$ cat src/rtl/intersection_phase_scheduler.sv
// intersection_phase_scheduler: round-robin right-of-way sequencer for
// N_APP approaches with min/max green, yellow and all-red clearance.
module intersection_phase_scheduler #(
    parameter int N_APP       = 4,
    parameter int MIN_GREEN   = 4,
    parameter int MAX_GREEN   = 12,
    parameter int YEL_TIME    = 3,
    parameter int ALLRED_TIME = 2,
    parameter int CNT_W       = 5,
    localparam int IDX_W      = (N_APP > 1) ? $clog2(N_APP) : 1
) (
    input  logic                 clck,
    input  logic                 clear,
    input  logic [N_APP-1:0]     req,
    output logic [2*N_APP-1:0]   lights,
    output logic [IDX_W-1:0]     active_idx,
    output logic                 green_on,
    output logic [N_APP-1:0]     pending
);

    typedef enum logic [1:0] {
        IDLE   = 2'd0,
        GREEN  = 2'd1,
        YELLOW = 2'd2,
        ALLRED = 2'd3
    } state_t;

    localparam logic [1:0] LAMP_G = 2'b00;
    localparam logic [1:0] LAMP_Y = 2'b10;

    localparam logic [CNT_W-1:0] MINC = CNT_W'(MIN_GREEN - 1);
    localparam logic [CNT_W-1:0] MAXC = CNT_W'(MAX_GREEN - 1);
    localparam logic [CNT_W-1:0] YELC = CNT_W'(YEL_TIME - 1);
    localparam logic [CNT_W-1:0] ARC  = CNT_W'(ALLRED_TIME - 1);

    state_t           state;
    logic [CNT_W-1:0] cnt;
    logic [IDX_W-1:0] ptr;

    logic [N_APP-1:0] dem;
    logic [N_APP-1:0] act_oh;
    logic [N_APP-1:0] others;
    logic [N_APP-1:0] grant;
    logic [N_APP-1:0] green_mask;
    logic [N_APP-1:0] pend_nxt;
    logic [IDX_W-1:0] ptr_nxt;
    logic [IDX_W-1:0] arb_ptr;
    logic [IDX_W-1:0] win;
    logic [CNT_W-1:0] cnt_sat;
    logic             ar_last;
    logic             grant_en;
    logic             leave_green;

    function automatic logic [IDX_W-1:0] idx_add(
        input logic [IDX_W-1:0] a,
        input int               k
    );
        int s;
        s = int'(a) + k;
        if (s >= N_APP) s = s - N_APP;
        return IDX_W'(s);
    endfunction

    function automatic logic [N_APP-1:0] onehot(input logic [IDX_W-1:0] a);
        logic [N_APP-1:0] v;
        v = '0;
        v[a] = 1'b1;
        return v;
    endfunction

    function automatic logic [2*N_APP-1:0] lamp_vec(
        input logic [IDX_W-1:0] a,
        input logic [1:0]       code
    );
        logic [2*N_APP-1:0] v;
        v = '1;
        for (int i = 0; i < N_APP; i++) begin
            if (IDX_W'(i) == a) v[2*i +: 2] = code;
        end
        return v;
    endfunction

    assign dem        = pending | req;
    assign act_oh     = onehot(active_idx);
    assign others     = dem & ~act_oh;
    assign ptr_nxt    = idx_add(active_idx, 1);
    assign ar_last    = (state == ALLRED) && (cnt == ARC);
    // the just-served approach drops to lowest priority at end of all-red
    assign arb_ptr    = (state == ALLRED) ? ptr_nxt : ptr;
    assign grant_en   = (|dem) && ((state == IDLE) || ar_last);
    assign grant      = grant_en ? onehot(win) : '0;
    assign green_mask = (state == GREEN) ? act_oh : '0;
    assign pend_nxt   = (pending | req) & ~grant & ~green_mask;
    assign cnt_sat    = (cnt == MAXC) ? cnt : cnt + 1'b1;
    assign leave_green = (cnt >= MINC) && (|others) &&
                         (!req[active_idx] || (cnt == MAXC));

    // round-robin search of the demand vector starting at arb_ptr
    always_comb begin : arb
        logic             hit;
        logic [IDX_W-1:0] c;
        hit = 1'b0;
        c   = '0;
        win = '0;
        for (int k = 0; k < N_APP; k++) begin
            c = idx_add(arb_ptr, k);
            if (!hit && dem[c]) begin
                hit = 1'b1;
                win = c;
            end
        end
    end

    // phase sequencer with registered lamps, index and request latch
    always_ff @(posedge clck) begin
        if (clear) begin
            state      <= IDLE;
            cnt        <= '0;
            ptr        <= '0;
            active_idx <= '0;
            lights     <= '1;
            green_on   <= 1'b0;
            pending    <= '0;
        end else begin
            pending <= pend_nxt;
            unique case (state)
                IDLE: begin
                    if (|dem) begin
                        state      <= GREEN;
                        active_idx <= win;
                        cnt        <= '0;
                        lights     <= lamp_vec(win, LAMP_G);
                        green_on   <= 1'b1;
                    end
                end
                GREEN: begin
                    if (leave_green) begin
                        state    <= YELLOW;
                        cnt      <= '0;
                        lights   <= lamp_vec(active_idx, LAMP_Y);
                        green_on <= 1'b0;
                    end else begin
                        cnt <= cnt_sat;
                    end
                end
                YELLOW: begin
                    if (cnt == YELC) begin
                        state  <= ALLRED;
                        cnt    <= '0;
                        lights <= '1;
                    end else begin
                        cnt <= cnt + 1'b1;
                    end
                end
                ALLRED: begin
                    if (ar_last) begin
                        ptr <= ptr_nxt;
                        cnt <= '0;
                        if (|dem) begin
                            state      <= GREEN;
                            active_idx <= win;
                            lights     <= lamp_vec(win, LAMP_G);
                            green_on   <= 1'b1;
                        end else begin
                            state <= IDLE;
                        end
                    end else begin
                        cnt <= cnt + 1'b1;
                    end
                end
                default: begin
                    state  <= IDLE;
                    lights <= '1;
                end
            endcase
        end
    end

endmodule

$ cat config.mk
export PLATFORM = ihp-sg13g2
export DESIGN_NAME = intersection_phase_scheduler
export DESIGN_NICKNAME = d
export VERILOG_FILES = /design/src/rtl/intersection_phase_scheduler.sv
export SDC_FILE = /design/constraint.sdc
export NUM_CORES = 1
export LEC_CHECK = 0
export ABC_AREA = 1
export BUFFER_PORTS_ARGS = -buffer_cell sg13g2_buf_2
export CAP_MARGIN = 20
export CORE_MARGIN = 17
export CORE_UTILIZATION = 53
export DETAILED_ROUTE_END_ITERATION = 12
export GPL_ROUTABILITY_DRIVEN = 0
export PLACE_DENSITY = 0.74
export SETUP_SLACK_MARGIN = 0.5
export SLEW_MARGIN = 5
export SYNTH_ARGS = -nofsm -noshare
export SYNTH_HDL_FRONTEND = slang
export SYNTH_SLANG_ARGS = --single-unit
export TNS_END_PERCENT = 20
$ cat constraint.sdc
create_clock -name clck -period 1.85 [get_ports clck]
set_input_delay 0.185 -clock clck [delete_from_list [all_inputs] [get_ports clck]]
set_output_delay 0.185 -clock clck [all_outputs]
set_load 0.02 [all_outputs]
==> results.md <==
* Status: complete, no violations
* Sequential power share at 0.481
* FILL cells at 307
* Net count, final at 340
* Hpwl dp at 4.492 mm
* Final Cycle Share at 0.8229
* Synth Register Bits at 24
* Final ANT Viol Nets at 0
* Die Footprint at 0.01186 sq mm
* TritonCTS clock tree: done
* CORE AREA at 0.005343 sq mm
* Clk buf depth at 2
* Final Hold Viols at 0
* IO Pins at 21
* Gr usage total at 0.07194
* Gate Count Post-Synth at 250
* Antenna violations before repair at 0
* Clock Power Share at 0.130
* Root buf cell: buf_4
* Net Switching at 0.0006188 W
* Ant. Diodes at 0
* Worst vdd ir at 6.787 mV
* H-tree levels at 2
* Setup crit start: active_idx[0]
* Die W at 108.9 um
* Top sig layer: Metal4
* Lkg Pwr at 111.7 nW
* Num CTS Buffers at 5
* Gr ovfl total at 0
* Ys Warns at 1
* Setup Skew at 8.029 ps
* Setup slack after layout at 327.7 ps
* Detailed-route DRC error count at 0
* Share of post-route cells with drive strength above 1 at 0.1821
* DRT iter0 DRCs at 118
* WP data arrival at 1600 ps
* Synthesized cell area at 0.002974 sq mm
* Metal4 Wirelength at 303 um
* Clk pin slew, worst setup/hold paths at 50 ps
* Period minus WS final at 1522 ps
* Slew @ Worst Pin at 304.5 ps
* Vias in the first global route at 1791
* Max Clk Rate at 656.9 MHz
* Commonest non-fill, non-tap cell in the layout: nand2_1
* Starting Density at 0.5565
* Total power at 0.001833 W
* Slew HR at 0.8786
* WL Metal2 at 3.160 mm
* DR WL Metal3 at 2.628 mm
* Core Rows at 19
* Setup Viol. Count Final at 0
* Max Slew Vio Count at 0
* Int Pwr at 0.001214 W
* Routed WL at 6.091 mm
* Max-cap viol count at 0
* Crit Path Class: flip-flop to flip-flop
* Vias at 1815
* TritonCTS Sinks at 24
* Switching share of power at 0.3376
* Post-synthesis sequential area ratio at 0.3954
* Required time worst endpoint at 1920 ps
* Hold WC Path Type: primary input to flip-flop
* Die Ht at 108.9 um
* Area grow syn2layout at 25.08%
* Max-fanout violation count at 0
* Hold WS at 212.1 ps
* Largest net degree at the start of global routing at 9
* Setup crit end: pending[1]
* RSZ-0062 raised after global routing: true
* Drt pass-1 iters at 4
* RR Endpoint: pending[1]
* Yosys cell types at 22
* Via/cell ratio at 5.418
* # Taps at 0
* Most frequent cells in the layout: nand2_1 (54), buf_1 (38), inv_1 (36), nor2_1 (29), tiehi (24)
* Port Buffers at 20
* FF-to-FF Start: active_idx[0]
* Pre-CTS setup slack at 229.6 ps
* First-pass GRT wire length at 9.770 mm
* Critical Path Source Type: flip-flop
* Wire per inst at 18.18 um
* Reg2reg setup slack at 330 ps
* TNS Setup at 0 ps
* Syn Area/Cell at 11.90 sq um
* Skew-Pair Late Insertion Delay at 200 ps
* Worst r2r path cells at 15
* PwrDens at 492.9 mW/mm^2
* Crit. End Element: flip-flop
* Critical Path Fanout Max at 6
* Logic gate share of total power at 0.389
==> state kept, by name, indices dropped and copies added, names as in the netlist <==
name and count:
active_idx 2, lights 8, ptr 2, state 2, pending 4, cnt 5
green_on 1
==> metal layers <==
metal,vias to the layer above,global-route usage
Metal4,0,0.002435
Metal2,800,0.1867
Metal1,957,-
Metal5,-,0
Metal3,58,0.1096
==> cells in the mapped netlist <==
library cell | instances | share of area
buf_1 | 1 | 0.0024
a21oi_1 | 20 | 0.061
tiehi | 1 | 0.0024
nor2b_1 | 5 | 0.015
inv_2 | 3 | 0.0073
nor2b_2 | 1 | 0.0043
nor4_1 | 1 | 0.0037
buf_2 | 1 | 0.0031
nand2b_1 | 1 | 0.0031
nor3_1 | 9 | 0.027
and3_1 | 2 | 0.0085
dfrbpq_1 | 24 | 0.40
nor2_2 | 1 | 0.0037
nand2_1 | 61 | 0.15
nand3_1 | 22 | 0.067
inv_1 | 37 | 0.068
nand2_2 | 12 | 0.044
nand4_1 | 2 | 0.0073
nor2_1 | 31 | 0.076
a21oi_2 | 2 | 0.0098
a22oi_1 | 4 | 0.015
o21ai_1 | 9 | 0.027
==> kinds of logic (layout without fill, tap and decap cells) <==
family	after synthesis	in the layout	synth area share
flip-flops	24	24	0.3954
other	1	24	0.002441
AND/OR/NAND/NOR	148	148	0.4088
buffers and inverters	42	104	0.08054
AO/OA/AOI/OAI	35	35	0.1128
==> what timing repair did <==
item                                    CTS  global route
hold buffers                              0             0
endpoints found under the hold margin     0             0
resized for setup                        12             5
endpoints found under the setup margin   14            21
setup buffers                            14            18
pin swaps                                10            10
==> metrics by stage <==
stage	util	cells	cell area (sq um)
after floorplan	-	273	3143
final	0.6961	335	3720
after global placement	0.6244	295	3337
after detailed placement	0.6244	295	3337
after CTS	0.6686	317	3573
after global routing	0.6961	335	3720
==> layout make-up <==
class / count / area (sq um) / share of cell area
clock buffer: 8 / 94.35 / 0.02537
inverter: 40 / 228.6 / 0.06146
multi-input combinational: 183 / 1595 / 0.4288
sequential: 24 / 1183 / 0.3180
tie: 24 / 174.2 / 0.04683
timing repair buffer: 56 / 444.5 / 0.1195
==> how the worst min path moves through the flow <==
stage | endpoint | cells past startpoint | slack (ps) | from
after detailed placement | green_on | 2 | 280 | green_on
final | lights[5] | 3 | 210 | clear
after global routing | lights[0] | 3 | 210 | clear
after global placement | green_on | 2 | 270 | green_on
after CTS | lights[0] | 3 | 200 | clear
after floorplan | ptr[1] | 2 | 270 | ptr[1]
==> worst max-delay path, cell delays in order (launching register included) <==
cell and delay [ps]:
dfrbpq_2 230, inv_4 50, nand2_2 80, nand3_1 90
nand2_2 110, buf_1 90, nand2b_1 80, nand2_1 60
nand2_1 70, nor2_2 80, nand2_2 90, a21oi_2 100
buf_1 100, nand2_2 70, nor2_2 80, nor3_2 40
==> power groups by stage <==
stage | Sequential, W | Combinational, W | Clock [W]
final | 0.000882 | 0.000713 | 0.000239
after global routing | 0.000890 | 0.000796 | 0.000268
after CTS | 0.000880 | 0.000668 | 0.000248
after detailed placement | 0.000891 | 0.000614 | 0
after global placement | 0.000889 | 0.000608 | 0
after floorplan | 0.000934 | 0.000390 | 0
No activity file was read; power rests on OpenSTA's default activity.
